## config.mk

```make
export PLATFORM = asap7
export DESIGN_NAME = psdi_i2s_tx
export DESIGN_NICKNAME = d
export VERILOG_FILES = /design/src/rtl/psdi_audio_pkg.sv /design/src/rtl/psdi_i2s_bclk_gen.sv /design/src/rtl/psdi_i2s_tx.sv
export SDC_FILE = /design/constraint.sdc
export NUM_CORES = 1
export LEC_CHECK = 0
export ABC_AREA = 0
export BUFFER_PORTS_ARGS = -buffer_cell BUFx2_ASAP7_75t_R
export CAP_MARGIN = 20
export CORE_MARGIN = 0.75
export CORE_UTILIZATION = 54
export CORNER = WC
export CTS_BUF_LIST = BUFx16f_ASAP7_75t_R
export CTS_CLUSTER_SIZE = 30
export DETAILED_ROUTE_END_ITERATION = 16
export HOLD_SLACK_MARGIN = 8.0
export PLACE_DENSITY = 0.78
export SYNTH_ARGS = -nofsm -noshare
export SYNTH_HDL_FRONTEND = slang
export SYNTH_HIERARCHICAL = 1
export SYNTH_MINIMUM_KEEP_SIZE = 0
export SYNTH_SLANG_ARGS = --single-unit
```

## constraint.sdc

```tcl
# times in ps, capacitances in fF
create_clock -name clk_i -period 550 [get_ports clk_i]
set_input_delay 165 -clock clk_i [delete_from_list [all_inputs] [get_ports clk_i]]
set_output_delay 165 -clock clk_i [all_outputs]
set_load 2 [all_outputs]
```

## src/rtl/psdi_audio_pkg.sv

```systemverilog
// Shared audio constants and the I2S transmitter FSM state type.
//   SAMPLE_W   : width of one signed PCM sample
//   SLOT_BITS  : bclk periods per channel slot
//   FRAME_BITS : bclk periods per stereo frame (left + right slot)
package psdi_audio_pkg;

    localparam int unsigned SAMPLE_W   = 18;
    localparam int unsigned SLOT_BITS  = 32;
    localparam int unsigned FRAME_BITS = 64;

    typedef enum logic [1:0] {
        ST_IDLE  = 2'd0,
        ST_RUN   = 2'd1,
        ST_DRAIN = 2'd2
    } tx_state_e;

endpackage

```

## src/rtl/psdi_i2s_bclk_gen.sv

```systemverilog
// Bit-clock divider for the I2S transmitter.
//   clk_i, rst_ni : system clock, async active-low reset
//   run_i         : high while the transmitter is framing; low parks bclk at 0
//   bclk_o        : registered bit clock, toggles every BCLK_DIV clocks
//   fall_o        : combinational, high in the cycle whose edge drops bclk
//                   (the edge on which lrck/sdata must be updated)
module psdi_i2s_bclk_gen #(
    parameter int unsigned BCLK_DIV = 4
) (
    input  logic clk_i,
    input  logic rst_ni,
    input  logic run_i,
    output logic bclk_o,
    output logic fall_o
);

    localparam logic [7:0] DIV_LAST = 8'(BCLK_DIV - 1);

    logic [7:0] div_q, div_d;
    logic       bclk_q, bclk_d;
    logic       first_q, first_d;
    logic       tc;

    assign tc = run_i && (div_q == DIV_LAST);

    // The first terminal count after leaving idle counts as a fall event
    // (bclk is already low), so the first frame starts BCLK_DIV clocks in.
    assign fall_o = tc && (bclk_q || first_q);
    assign bclk_o = bclk_q;

    always_comb begin
        div_d   = div_q + 8'd1;
        bclk_d  = bclk_q;
        first_d = first_q;
        if (!run_i) begin
            div_d   = 8'd0;
            bclk_d  = 1'b0;
            first_d = 1'b1;
        end else if (tc) begin
            div_d   = 8'd0;
            first_d = 1'b0;
            bclk_d  = first_q ? 1'b0 : ~bclk_q;
        end
    end

    always_ff @(posedge clk_i or negedge rst_ni) begin
        if (!rst_ni) begin
            div_q   <= 8'd0;
            bclk_q  <= 1'b0;
            first_q <= 1'b1;
        end else begin
            div_q   <= div_d;
            bclk_q  <= bclk_d;
            first_q <= first_d;
        end
    end

endmodule

```

## src/rtl/psdi_i2s_tx.sv

```systemverilog
// I2S stereo transmitter: 64-bit frames, 18-bit samples MSB first with a
// one-bit delay after lrck changes, zero padded to 32 bits per slot.
//   clk_i, rst_ni        : system clock, async active-low reset
//   enable_i             : 1 = send frames, 0 = finish current frame then idle
//   data_en_i            : one-cycle sample strobe; captures left_i/right_i
//   left_i, right_i      : signed samples
//   bclk_o, lrck_o       : registered bit clock / word select (0 = left)
//   sdata_o              : registered serial data
//   frame_start_o        : pulse when a new frame is loaded
//   underrun_o           : pulse with frame_start_o when no new sample arrived
module psdi_i2s_tx
    import psdi_audio_pkg::*;
#(
    parameter int unsigned BCLK_DIV = 4
) (
    input  logic                clk_i,
    input  logic                rst_ni,
    input  logic                enable_i,
    input  logic                data_en_i,
    input  logic [SAMPLE_W-1:0] left_i,
    input  logic [SAMPLE_W-1:0] right_i,
    output logic                bclk_o,
    output logic                lrck_o,
    output logic                sdata_o,
    output logic                frame_start_o,
    output logic                underrun_o
);

    localparam logic [5:0] BIT_LAST = 6'(FRAME_BITS - 1);

    tx_state_e           state_q;
    logic [5:0]          bit_q, bit_d;
    logic [SAMPLE_W-1:0] hold_l_q, hold_r_q, sh_l_q, sh_r_q, slot;
    logic                pending_q, lrck_q, sdata_q, fs_q, ur_q;
    logic                fall, run_eff, wrap, load, sdata_d;
    logic [4:0]          pos, idx;

    psdi_i2s_bclk_gen #(.BCLK_DIV(BCLK_DIV)) u_bclk (
        .clk_i  (clk_i),
        .rst_ni (rst_ni),
        .run_i  (state_q != ST_IDLE),
        .bclk_o (bclk_o),
        .fall_o (fall)
    );

    // DRAIN with enable back high behaves as RUN, so there is no gap.
    assign run_eff = (state_q == ST_RUN) || (state_q == ST_DRAIN && enable_i);
    assign wrap    = (bit_q == BIT_LAST);
    assign load    = fall && wrap && run_eff;

    always_comb begin
        bit_d   = bit_q + 6'd1;
        pos     = 5'(bit_d % 6'(SLOT_BITS));
        slot    = bit_d[5] ? sh_r_q : sh_l_q;
        idx     = 5'(SAMPLE_W) - pos;
        sdata_d = 1'b0;
        if (pos != 5'd0 && pos <= 5'(SAMPLE_W))
            sdata_d = slot[idx];
    end

    always_ff @(posedge clk_i or negedge rst_ni) begin
        if (!rst_ni) begin
            state_q   <= ST_IDLE;
            bit_q     <= BIT_LAST;
            hold_l_q  <= '0;
            hold_r_q  <= '0;
            sh_l_q    <= '0;
            sh_r_q    <= '0;
            pending_q <= 1'b0;
            lrck_q    <= 1'b0;
            sdata_q   <= 1'b0;
            fs_q      <= 1'b0;
            ur_q      <= 1'b0;
        end else begin
            fs_q <= 1'b0;
            ur_q <= 1'b0;
            if (data_en_i) begin
                hold_l_q <= left_i;
                hold_r_q <= right_i;
            end
            // A strobe coinciding with a load stays pending for the next frame.
            pending_q <= data_en_i | (pending_q & ~load);

            unique case (state_q)
                ST_IDLE:  if (enable_i)  state_q <= ST_RUN;
                ST_RUN:   if (!enable_i) state_q <= ST_DRAIN;
                ST_DRAIN: if (enable_i)  state_q <= ST_RUN;
                default:  state_q <= ST_IDLE;
            endcase

            if (fall) begin
                if (wrap && !run_eff) begin
                    state_q <= ST_IDLE;
                    bit_q   <= BIT_LAST;
                    lrck_q  <= 1'b0;
                    sdata_q <= 1'b0;
                end else begin
                    bit_q   <= bit_d;
                    lrck_q  <= bit_d[5];
                    sdata_q <= sdata_d;
                    if (wrap) begin
                        // Underrun simply resends the old hold contents.
                        sh_l_q <= hold_l_q;
                        sh_r_q <= hold_r_q;
                        fs_q   <= 1'b1;
                        ur_q   <= ~pending_q;
                    end
                end
            end
        end
    end

    assign lrck_o        = lrck_q;
    assign sdata_o       = sdata_q;
    assign frame_start_o = fs_q;
    assign underrun_o    = ur_q;

endmodule

```

==> results of run 1 <==
-- critical path, cell delays in order, from the launching register on --
cell	delay [ps]
DFFASRHQNx1	86
AND4x1	62
AND3x1	48
OA211x2	53
INVx5	19
OR2x6	43
OR3x1	66
INVx5	54
OA21x2	55
-- Yosys cell counts, drive strengths merged --
| cell | count |
|---|---|
| BUF | 29 |
| NOR3 | 1 |
| DFFASRHQN | 95 |
| XOR2 | 5 |
| NAND3 | 1 |
| OAI21 | 6 |
| OR4 | 2 |
| AND3 | 9 |
| NAND2 | 32 |
| AOI211 | 2 |
| AO31 | 1 |
| OA31 | 1 |
| OA21 | 9 |
| OR5 | 3 |
| TIEHI | 2 |
| AOI21 | 33 |
| AND2 | 42 |
| OR2 | 5 |
| NOR2 | 41 |
| OR3 | 8 |
| AND4 | 5 |
| OA211 | 11 |
| XNOR2 | 4 |
| AO21 | 51 |
| INV | 24 |
| AND5 | 1 |
| AO32 | 1 |
-- state kept, by name, summed over array words and instances (netlist names) --
register and flops:
hold_l_q 18, hold_r_q 18, sh_l_q 18, sh_r_q 18, u_bclk/div_q 8, bit_q 6, state_q 2, frame_start_o 1
lrck_o 1, pending_q 1, sdata_o 1, u_bclk/bclk_o 1, u_bclk/first_q 1, underrun_o 1
-- layout by cell type, fill, tap and decap left out, types with 4 or more instances in the layout --
| cell type | count |
|---|---|
| OAI21x1 | 6 |
| INVx1 | 23 |
| AND2x2 | 42 |
| AND3x1 | 9 |
| NOR2x1 | 41 |
| INVx2 | 4 |
| AOI21x1 | 33 |
| OR3x1 | 8 |
| AO21x1 | 51 |
| DFFASRHQNx1 | 95 |
| OR2x2 | 4 |
| OA211x2 | 11 |
| XOR2x2 | 5 |
| OA21x2 | 9 |
| TIEHIx1 | 95 |
| AND4x1 | 5 |
| NAND2x1 | 32 |
| BUFx2 | 59 |
| BUFx16f | 9 |
-- timing repair --
action                     in CTS  in global routing
resized for setup               0                  1
setup endpoints to repair       0                 31
setup buffers                   0                  0
hold buffers                    0                  0
-- stage by stage --
stage               cell area, um^2  hold slack [ps]  util (%)  total power, W
CTS                            79.2             84.8      66.2        0.000560
global placement               75.9             84.6      63.5        0.000406
finish                         79.2             83.4      66.2        0.000559
detailed placement             75.9             84.3      63.5        0.000410
global route                   79.2             88.6      66.2        0.000577
floorplan                      71.3             78.4         -        0.000387
-- power groups by stage --
stage          Clock [W]  Sequential, W  Combinational (W)
2_1_floorplan          0       0.000221           0.000166
3_3_place_gp           0       0.000225           0.000182
3_5_place_dp           0       0.000225           0.000185
4_1_cts         0.000151       0.000223           0.000185
5_1_grt         0.000156       0.000225           0.000195
6_report        0.000150       0.000223           0.000186
-- cells by family (layout without fill, tap and decap cells) --
group	after synthesis	after routing	share of synthesized area, %
buf+inv	53	105	5.31
other cells	2	95	0.131
simple gates	150	150	20.2
xor+xnor	9	9	2.18
flops	95	95	54.0
compound gates	115	115	18.2
-- cell type report --
class	instances	area share, %
Inverter	24	1.47
Tap cell	80	2.95
Tie cell	95	5.25
Multi-Input combinational cell	274	34.3
Clock buffer	9	3.65
Timing Repair Buffer	66	6.41
Clock inverter	6	0.479
Sequential cell	95	45.5
-- layer usage --
| layer | global-route usage, % | routed length (um) |
|---|---|---|
| M3 | 17.2 | 551 |
| M7 | 0 | 0 |
| M2 | 20.8 | 415 |
| M6 | 0 | 0 |
| M4 | 1.73 | 64 |
| M5 | 3.70 | 40 |
-- worst min path at each step --
stage                                start                      to  slack (ps)  cells after the start
floorplan            sh_r_q[1]$_DFFE_PN0P_   sh_r_q[1]$_DFFE_PN0P_          78                      1
global placement     sh_l_q[2]$_DFFE_PN0P_   sh_l_q[2]$_DFFE_PN0P_          85                      1
detailed placement   sh_l_q[2]$_DFFE_PN0P_   sh_l_q[2]$_DFFE_PN0P_          84                      1
CTS                 sh_r_q[12]$_DFFE_PN0P_  sh_r_q[12]$_DFFE_PN0P_          85                      1
global route        sh_r_q[12]$_DFFE_PN0P_  sh_r_q[12]$_DFFE_PN0P_          89                      1
finish              sh_r_q[12]$_DFFE_PN0P_  sh_r_q[12]$_DFFE_PN0P_          83                      1
==> results.sh, run 1 <==
export IMPL_endpoint_kind="flip-flop"
export IMPL_grt_overflow=0
export IMPL_synthesis_area_um2=66.7
export IMPL_period_minus_slack_ps=543
export IMPL_core_um2=120
export IMPL_seq_area_um2=36.0
export IMPL_synth_cell_types=32
export IMPL_drtIter0Drc=84
export IMPL_ys_ff_latch=95
export IMPL_finalHoldViolCount=0
export IMPL_cts_tree="done"
export IMPL_htreeDepth=3
export IMPL_postSynthAreaPerCell_um2=0.157
export IMPL_pre_cts_slack_ps=14.3
export IMPL_die_h_um=12.6
export IMPL_postSynthCellCount=424
export IMPL_final_antenna_net_count=0
export IMPL_ir_drop_mv=5.06
export IMPL_area_growth_pct=18.7
export IMPL_fin_ws_ps=7.27
export IMPL_clockBufferDepth=2
export IMPL_gp_congestion=0.591
export IMPL_r2r_slack_ps=7
export IMPL_clock_sinks=95
export IMPL_worstPathMaxFanout=45
export IMPL_p_clk_share_pct=26.9
export IMPL_crit_arrival_ps=575
export IMPL_hold_class="flip-flop to flip-flop"
export IMPL_insertedDiodeCount=0
export IMPL_period_share_pct=98.7
export IMPL_final_max_slew_viol_count=0
export IMPL_vias=4117
export IMPL_grt_usage_pct=8.78
export IMPL_drtPass1Iterations=4
export IMPL_synth_top_area_cell="DFFASRHQNx1"
export IMPL_grt_pass1_vias=3931
export IMPL_yosys_top_cells_area="DFFASRHQNx1 (54%), AO21x1 (6.7%), AOI21x1 (5.8%)"
export IMPL_io_buffer_count=44
export IMPL_fin_nets=605
export IMPL_critPathLaunchType="flip-flop"
export IMPL_tightest_slew_ps=209
export IMPL_io_pins=45
export IMPL_relSlewSlack_pct=34.8
export IMPL_p_sw_share_pct=33.3
export IMPL_path_class="flip-flop to flip-flop"
export IMPL_rows=40
export IMPL_fmax_mhz=1840
export IMPL_status="finished, final reports clean"
export IMPL_drive_above_1_share_pct=28.1
export IMPL_initial_core_util_pct=55.8
export IMPL_p_switching_w=0.000186
export IMPL_yosysSeqAreaShare_pct=54.0
export IMPL_r2r_end="sh_r_q[8]$_DFFE_PN0P_"
export IMPL_instances_no_fill=649
export IMPL_clock_latency_ps=66
export IMPL_multiInputGateArea_um2=27.2
export IMPL_via_per_inst=6.34
export IMPL_p_per_area_nw_per_um2=7060
export IMPL_drc_errors=0
export IMPL_cts_inserted_buffers=9
export IMPL_rsz0062_at_grt="true"
export IMPL_yosysWarningCount=33
export IMPL_drt_wl_total_um=1070
export IMPL_die_w_um=12.6
export IMPL_reg2reg_from="u_bclk/div_q[7]$_DFF_PN0_"
export IMPL_dp_cells=634
export IMPL_seq_power_share_pct=39.8
export IMPL_setup_violations=0
export IMPL_nFillCells=620
export IMPL_critical_path_required_ps=583
export IMPL_power_leakage_nw=771
export IMPL_skew_ps=4.85
export IMPL_grt_max_degree=57
export IMPL_endpoint="sh_r_q[8]$_DFFE_PN0P_"
export IMPL_grt_pass1_wl_um=1830
export IMPL_cap_violations=0
export IMPL_r2r_cells=8
export IMPL_startpoint="u_bclk/div_q[7]$_DFF_PN0_"
export IMPL_wl_per_cell_um=1.65
export IMPL_post_dp_hpwl_um=789
export IMPL_die_area_um2=159
export IMPL_synth_top_area_share_pct=54.0
export IMPL_clk_pin_slew_ps=17
export IMPL_cellInternalPower_w=0.000372
export IMPL_combPwrFrac_pct=33.3
export IMPL_timing_setup_tns_ps=0
export IMPL_cts_root_buf="BUFx16f"
No activity file was read; power rests on OpenSTA's default activity.
==> run 2: changes to the inputs <==
CORE_MARGIN = 1   (was 0.75)
==> results.sh, run 2 (synthesis results as in run 1) <==
export IMPL_io_buffer_count=44
export IMPL_dp_cells=637
export IMPL_clk_pin_slew_ps=17
export IMPL_insertedDiodeCount=0
export IMPL_initial_core_util_pct=55.8
export IMPL_final_cell_mix="DFFASRHQNx1 (95), TIEHIx1 (95), BUFx2 (64)"
export IMPL_drtPass1Iterations=4
export IMPL_core_um2=120
export IMPL_post_route_util_pct=66.5
export IMPL_clockBufferDepth=2
export IMPL_fmax_mhz=1860
export IMPL_grt_overflow=0
export IMPL_clock_latency_ps=67
export IMPL_m4_usage_pct=2.12
export IMPL_wl_per_cell_um=1.67
export IMPL_relSlewSlack_pct=41.4
export IMPL_wl_m2_um=406
export IMPL_vias=4198
export IMPL_use_m2_pct=18.5
export IMPL_fin_nets=609
export IMPL_drtIter0Drc=69
export IMPL_timing_setup_tns_ps=0
export IMPL_die_area_um2=172
export IMPL_drt_wl_total_um=1090
export IMPL_post_dp_hpwl_um=820
export IMPL_critPathLaunchType="flip-flop"
export IMPL_path_class="flip-flop to flip-flop"
export IMPL_cap_violations=0
export IMPL_finalHoldViolCount=0
export IMPL_final_antenna_net_count=0
export IMPL_via_per_inst=6.42
export IMPL_gp_congestion=0.577
export IMPL_rows=40
export IMPL_drc_errors=0
export IMPL_worstHoldStart="sh_r_q[12]$_DFFE_PN0P_"
export IMPL_period_minus_slack_ps=538
export IMPL_cts_tree="done"
export IMPL_grt_max_degree=49
export IMPL_critical_path_required_ps=579
export IMPL_p_total_w=0.000563
export IMPL_die_h_um=13.1
export IMPL_skew_ps=5.25
export IMPL_cts_root_buf="BUFx16f"
export IMPL_cts_inserted_buffers=9
export IMPL_instances_no_fill=654
export IMPL_p_per_area_nw_per_um2=7090
export IMPL_startpoint="u_bclk/div_q[3]$_DFF_PN0_"
export IMPL_setup_violations=0
export IMPL_status="finished, final reports clean"
export IMPL_tightest_slew_ps=187
export IMPL_area_growth_pct=19.1
export IMPL_worstPathMaxFanout=21
export IMPL_grt_pass1_wl_um=1840
export IMPL_wl_m3_um=544
export IMPL_endpoint_kind="flip-flop"
export IMPL_die_w_um=13.1
export IMPL_clock_sinks=95
export IMPL_power_leakage_nw=774
export IMPL_period_share_pct=97.8
export IMPL_hold_buffers=0
export IMPL_htreeDepth=3
export IMPL_crit_arrival_ps=567
export IMPL_grt_pass1_vias=3962
export IMPL_hold_class="flip-flop to flip-flop"
export IMPL_grt_m3_usage_pct=15.8
export IMPL_io_pins=45
export IMPL_ir_drop_mv=5.50
export IMPL_rsz0062_at_grt="false"
export IMPL_top_usage_layer="M2"
export IMPL_final_max_slew_viol_count=0
export IMPL_drive_above_1_share_pct=28.4
export IMPL_grt_usage_pct=8.04
export IMPL_reg2reg_from="u_bclk/div_q[3]$_DFF_PN0_"
export IMPL_dr_wl_m4_um=91
[run 2: changes by cell type in the layout (fill, tap and decap cells not counted)]
cell   previous run  this run
INVx5             3         2
INVx3             0         2
INVx2             4         2
BUFx2            59        64
INVx1            23        25
BUFx5             1         0
[run 2: metrics by stage]
stage               hold WS [ps]  worst slack [ps]  area (um^2)
finish                      84.5              12.0         79.4
global route                86.0              1.12         79.4
CTS                         84.6              10.7         79.4
detailed placement          84.7              13.8         76.1
global placement            83.4              14.5         76.1
floorplan                   78.4             -6.16         71.3
[run 2: worst max-delay path, cell delays in order, from the launching register on]
cell	delay, ps
DFFASRHQNx1	87
AND4x1	55
AND3x1	45
OA211x2	53
INVx5	18
OR2x6	43
OR3x1	65
BUFx2	89
AOI21x1	33
[run 2: metal layers]
layer,part of all wire [%],up-vias
M7,0,-
M6,0,0
M5,4.3,0
M4,8.3,38
M3,50,219
M2,37,2351
M1,-,1590
[run 2: cell type report]
class / instances / area, um^2
Sequential cell: 95 / 36.0
Timing Repair Buffer: 70 / 5.32
Tap cell: 80 / 2.33
Clock inverter: 7 / 0.394
Multi-Input combinational cell: 274 / 27.2
Tie cell: 95 / 4.16
Clock buffer: 9 / 2.89
Fill cell: 573 / 40.1
Inverter: 24 / 1.17
[run 2: path summary, 6_finish.rpt]
path,end,slack [ps],cells past startpoint
worst max-delay path,sh_l_q[11]$_DFFE_PN0P_,12,8
worst min-delay path,sh_r_q[12]$_DFFE_PN0P_,85,1
worst max register to register,sh_l_q[11]$_DFFE_PN0P_,12,8
worst min register to register,sh_r_q[12]$_DFFE_PN0P_,85,1
max in group asynchronous,pending_q$_DFF_PN0_,278,2
min in group asynchronous,state_q[0]$_DFF_PN0_,139,1
[run 2: repair_timing]
item,CTS,global route
setup buffers,0,1
gates resized for setup,0,1
endpoints found under the hold margin,0,0
endpoints found under the setup margin,0,4
[run 2: where the power goes]
group          internal (W)  total, W  switching, W  leakage (nW)
Clock             0.0000903  0.000150     0.0000597          68.2
Sequential         0.000193  0.000223     0.0000293           240
Combinational     0.0000915  0.000191     0.0000986           466
Total              0.000375  0.000563      0.000188           774
==> run 3: changes to the inputs <==
SYNTH_HIERARCHICAL = not set   (was 1)
SYNTH_MINIMUM_KEEP_SIZE = not set   (was 0)
==> results.sh, run 3 <==
export IMPL_status="finished with violations"
export IMPL_violations="negative setup slack"
export IMPL_fin_nets=611
export IMPL_instances_no_fill=655
export IMPL_wl_m2_um=406
export IMPL_ys_ff_latch=95
export IMPL_dr_wl_m4_um=102
export IMPL_htreeDepth=3
export IMPL_io_pins=45
export IMPL_postSynthAreaPerCell_um2=0.158
export IMPL_fmax_mhz=1810
export IMPL_pre_cts_slack_ps=5.12
export IMPL_die_h_um=13.0
export IMPL_final_max_slew_viol_count=0
export IMPL_endpoint_kind="flip-flop"
export IMPL_area_growth_pct=20.6
export IMPL_p_clk_share_pct=39.3
export IMPL_synth_most_common_cell="DFFASRHQNx1"
export IMPL_vias=4203
export IMPL_skew_ps=5.78
export IMPL_rsz0062_at_grt="true"
export IMPL_drtIter0Drc=88
export IMPL_core_um2=119
export IMPL_synth_top_area_cell="DFFASRHQNx1"
export IMPL_yosysWarningCount=1
export IMPL_ir_drop_mv=2.63
export IMPL_synth_common_cells="DFFASRHQNx1 (95), AO21x1 (48), AND2x2 (46), NOR2x1 (46), AOI21x1 (35)"
export IMPL_hold_class="flip-flop to flip-flop"
export IMPL_hold_buffers=0
export IMPL_drtPass1Iterations=3
export IMPL_synthesis_area_um2=65.9
export IMPL_synth_simple_area_share_pct=20.5
export IMPL_fin_ws_ps=-2.73
export IMPL_synth_top_area_share_pct=54.6
export IMPL_synth_cell_types=27
export IMPL_insertedDiodeCount=0
export IMPL_die_area_um2=170
export IMPL_cts_inserted_buffers=9
export IMPL_drt_wl_total_um=1120
export IMPL_crit_arrival_ps=606
export IMPL_synth_xor_area_share_pct=1.97
export IMPL_timing_setup_tns_ps=-2.73
export IMPL_clk_pin_slew_ps=16
export IMPL_grt_max_degree=50
export IMPL_postSynthCellCount=417
export IMPL_async_reset_ff_share_pct=100
export IMPL_cts_tree="done"
export IMPL_dp_cells=637
export IMPL_placed_cell_area_um2=76.0
export IMPL_final_area_um2=79.5
export IMPL_cts_root_buf="BUFx16f"
export IMPL_final_cell_mix="DFFASRHQNx1 (95), TIEHIx1 (95), BUFx2 (64)"
export IMPL_synth_fa_ha_area_share_pct=0
export IMPL_gp_congestion=0.654
export IMPL_finalHoldViolCount=0
export IMPL_multiInputGateArea_um2=27.0
export IMPL_synth_ff_type="DFFASRHQNx1"
export IMPL_yosysSeqAreaShare_pct=54.6
export IMPL_io_buffer_count=44
export IMPL_die_w_um=13.0
export IMPL_p_switching_w=0.000110
export IMPL_grt_overflow=0
export IMPL_setup_violations=1
export IMPL_drc_errors=0
export IMPL_seq_power_share_pct=40.1
export IMPL_grt_usage_pct=8.62
export IMPL_cellInternalPower_w=0.000271
export IMPL_critPathLaunchType="flip-flop"
export IMPL_final_antenna_net_count=0
export IMPL_seq_area_um2=36.0
export IMPL_grt_pass1_vias=4059
export IMPL_synth_compound_area_share_pct=18.6
export IMPL_grt_pass1_wl_um=1890
export IMPL_initial_core_util_pct=55.4
export IMPL_power_leakage_nw=830
export IMPL_cap_violations=0
export IMPL_tightest_slew_ps=200
export IMPL_combPwrFrac_pct=20.6
export IMPL_post_dp_hpwl_um=838
export IMPL_wl_m3_um=570
export IMPL_clock_latency_ps=67
export IMPL_wl_per_cell_um=1.70
export IMPL_p_sw_share_pct=28.8
export IMPL_critical_path_required_ps=603
export IMPL_clockBufferDepth=2
export IMPL_path_class="flip-flop to flip-flop"
export IMPL_p_per_area_nw_per_um2=4800
export IMPL_via_per_inst=6.42
export IMPL_worstPathMaxFanout=7
export IMPL_relSlewSlack_pct=37.5
export IMPL_nFillCells=622
export IMPL_yosys_top_cells_area="DFFASRHQNx1 (55%), AO21x1 (6.4%), AOI21x1 (6.2%)"
export IMPL_synth_comb_area_leader="simple AND/OR/NAND/NOR gates"
export IMPL_p_total_w=0.000381
export IMPL_period_minus_slack_ps=553
export IMPL_clock_sinks=95
export IMPL_period_share_pct=100
export IMPL_rows=40
export IMPL_drive_above_1_share_pct=28.9
==> run 3: power groups by stage <==
| stage | clock network (W) | logic (W) | registers, W |
|---|---|---|---|
| after floorplan | 0 | 0.0000608 | 0.000156 |
| after detailed placement | 0 | 0.0000773 | 0.000155 |
| final | 0.000150 | 0.0000786 | 0.000153 |
| after global routing | 0.000156 | 0.0000827 | 0.000154 |
| after global placement | 0 | 0.0000764 | 0.000155 |
| after CTS | 0.000151 | 0.0000780 | 0.000153 |
==> run 3: layout make-up <==
type / instances / share of cell area [%]
Inverter: 20 / 1.10
Tie cell: 95 / 5.23
Tap cell: 80 / 2.93
Timing Repair Buffer: 74 / 7.32
Clock buffer: 9 / 3.63
Clock inverter: 6 / 0.477
Multi-Input combinational cell: 276 / 34.0
Sequential cell: 95 / 45.3
==> run 3: final timing paths <==
path                                           from                  endpoint  slack, ps  cells past startpoint
max                            bit_q[0]$_DFFE_PN1P_       sdata_o$_DFFE_PN0P_         -3                      9
min                        hold_r_q[14]$_DFFE_PN0P_    sh_r_q[14]$_DFFE_PN0P_         83                      1
max reg2reg                    bit_q[0]$_DFFE_PN1P_       sdata_o$_DFFE_PN0P_         -3                      9
min reg2reg                hold_r_q[14]$_DFFE_PN0P_    sh_r_q[14]$_DFFE_PN0P_         83                      1
max in group asynchronous                    rst_ni  hold_l_q[16]$_DFFE_PN0P_        278                      2
min in group asynchronous                    rst_ni   frame_start_o$_DFF_PN0_        135                      1
==> run 3: kinds of logic after synthesis <==
group                  Yosys count
flip-flops                      95
other                            1
AO/OA/AOI/OAI                  116
XOR/XNOR                         8
AND/OR/NAND/NOR                152
buffers and inverters           45
==> run 3: critical path, stage by stage (launching register included) <==
cell and delay, ps:
DFFASRHQNx1 92, OR5x1 98, XNOR2x1 60, BUFx2 51
AND2x2 30, AO21x1 25, OAI22x1 18, OR5x1 75
AO21x1 36, OA211x2 54
==> run 3: routing by layer <==
layer	up-vias	part of all wire, %	track usage, %
M3	237	51	17.8
M1	1600	-	-
M7	-	0	0
M5	0	3.2	2.58
M2	2332	36	19.2
M6	0	0	0
M4	34	9.1	2.90
==> run 3: timing repair <==
item | CTS | global route
setup endpoints to repair | 1 | 16
setup buffers | 2 | 1
resized for setup | 0 | 1
pin swaps | 1 | 3
==> run 3: through the flow <==
step           hold WS, ps  utilization (%)
3_3_place_gp          85.6             63.9
3_5_place_dp          86.2             63.9
2_1_floorplan         84.0                -
6_report              83.1             66.8
4_1_cts               83.5             66.8
5_1_grt               84.6             66.8
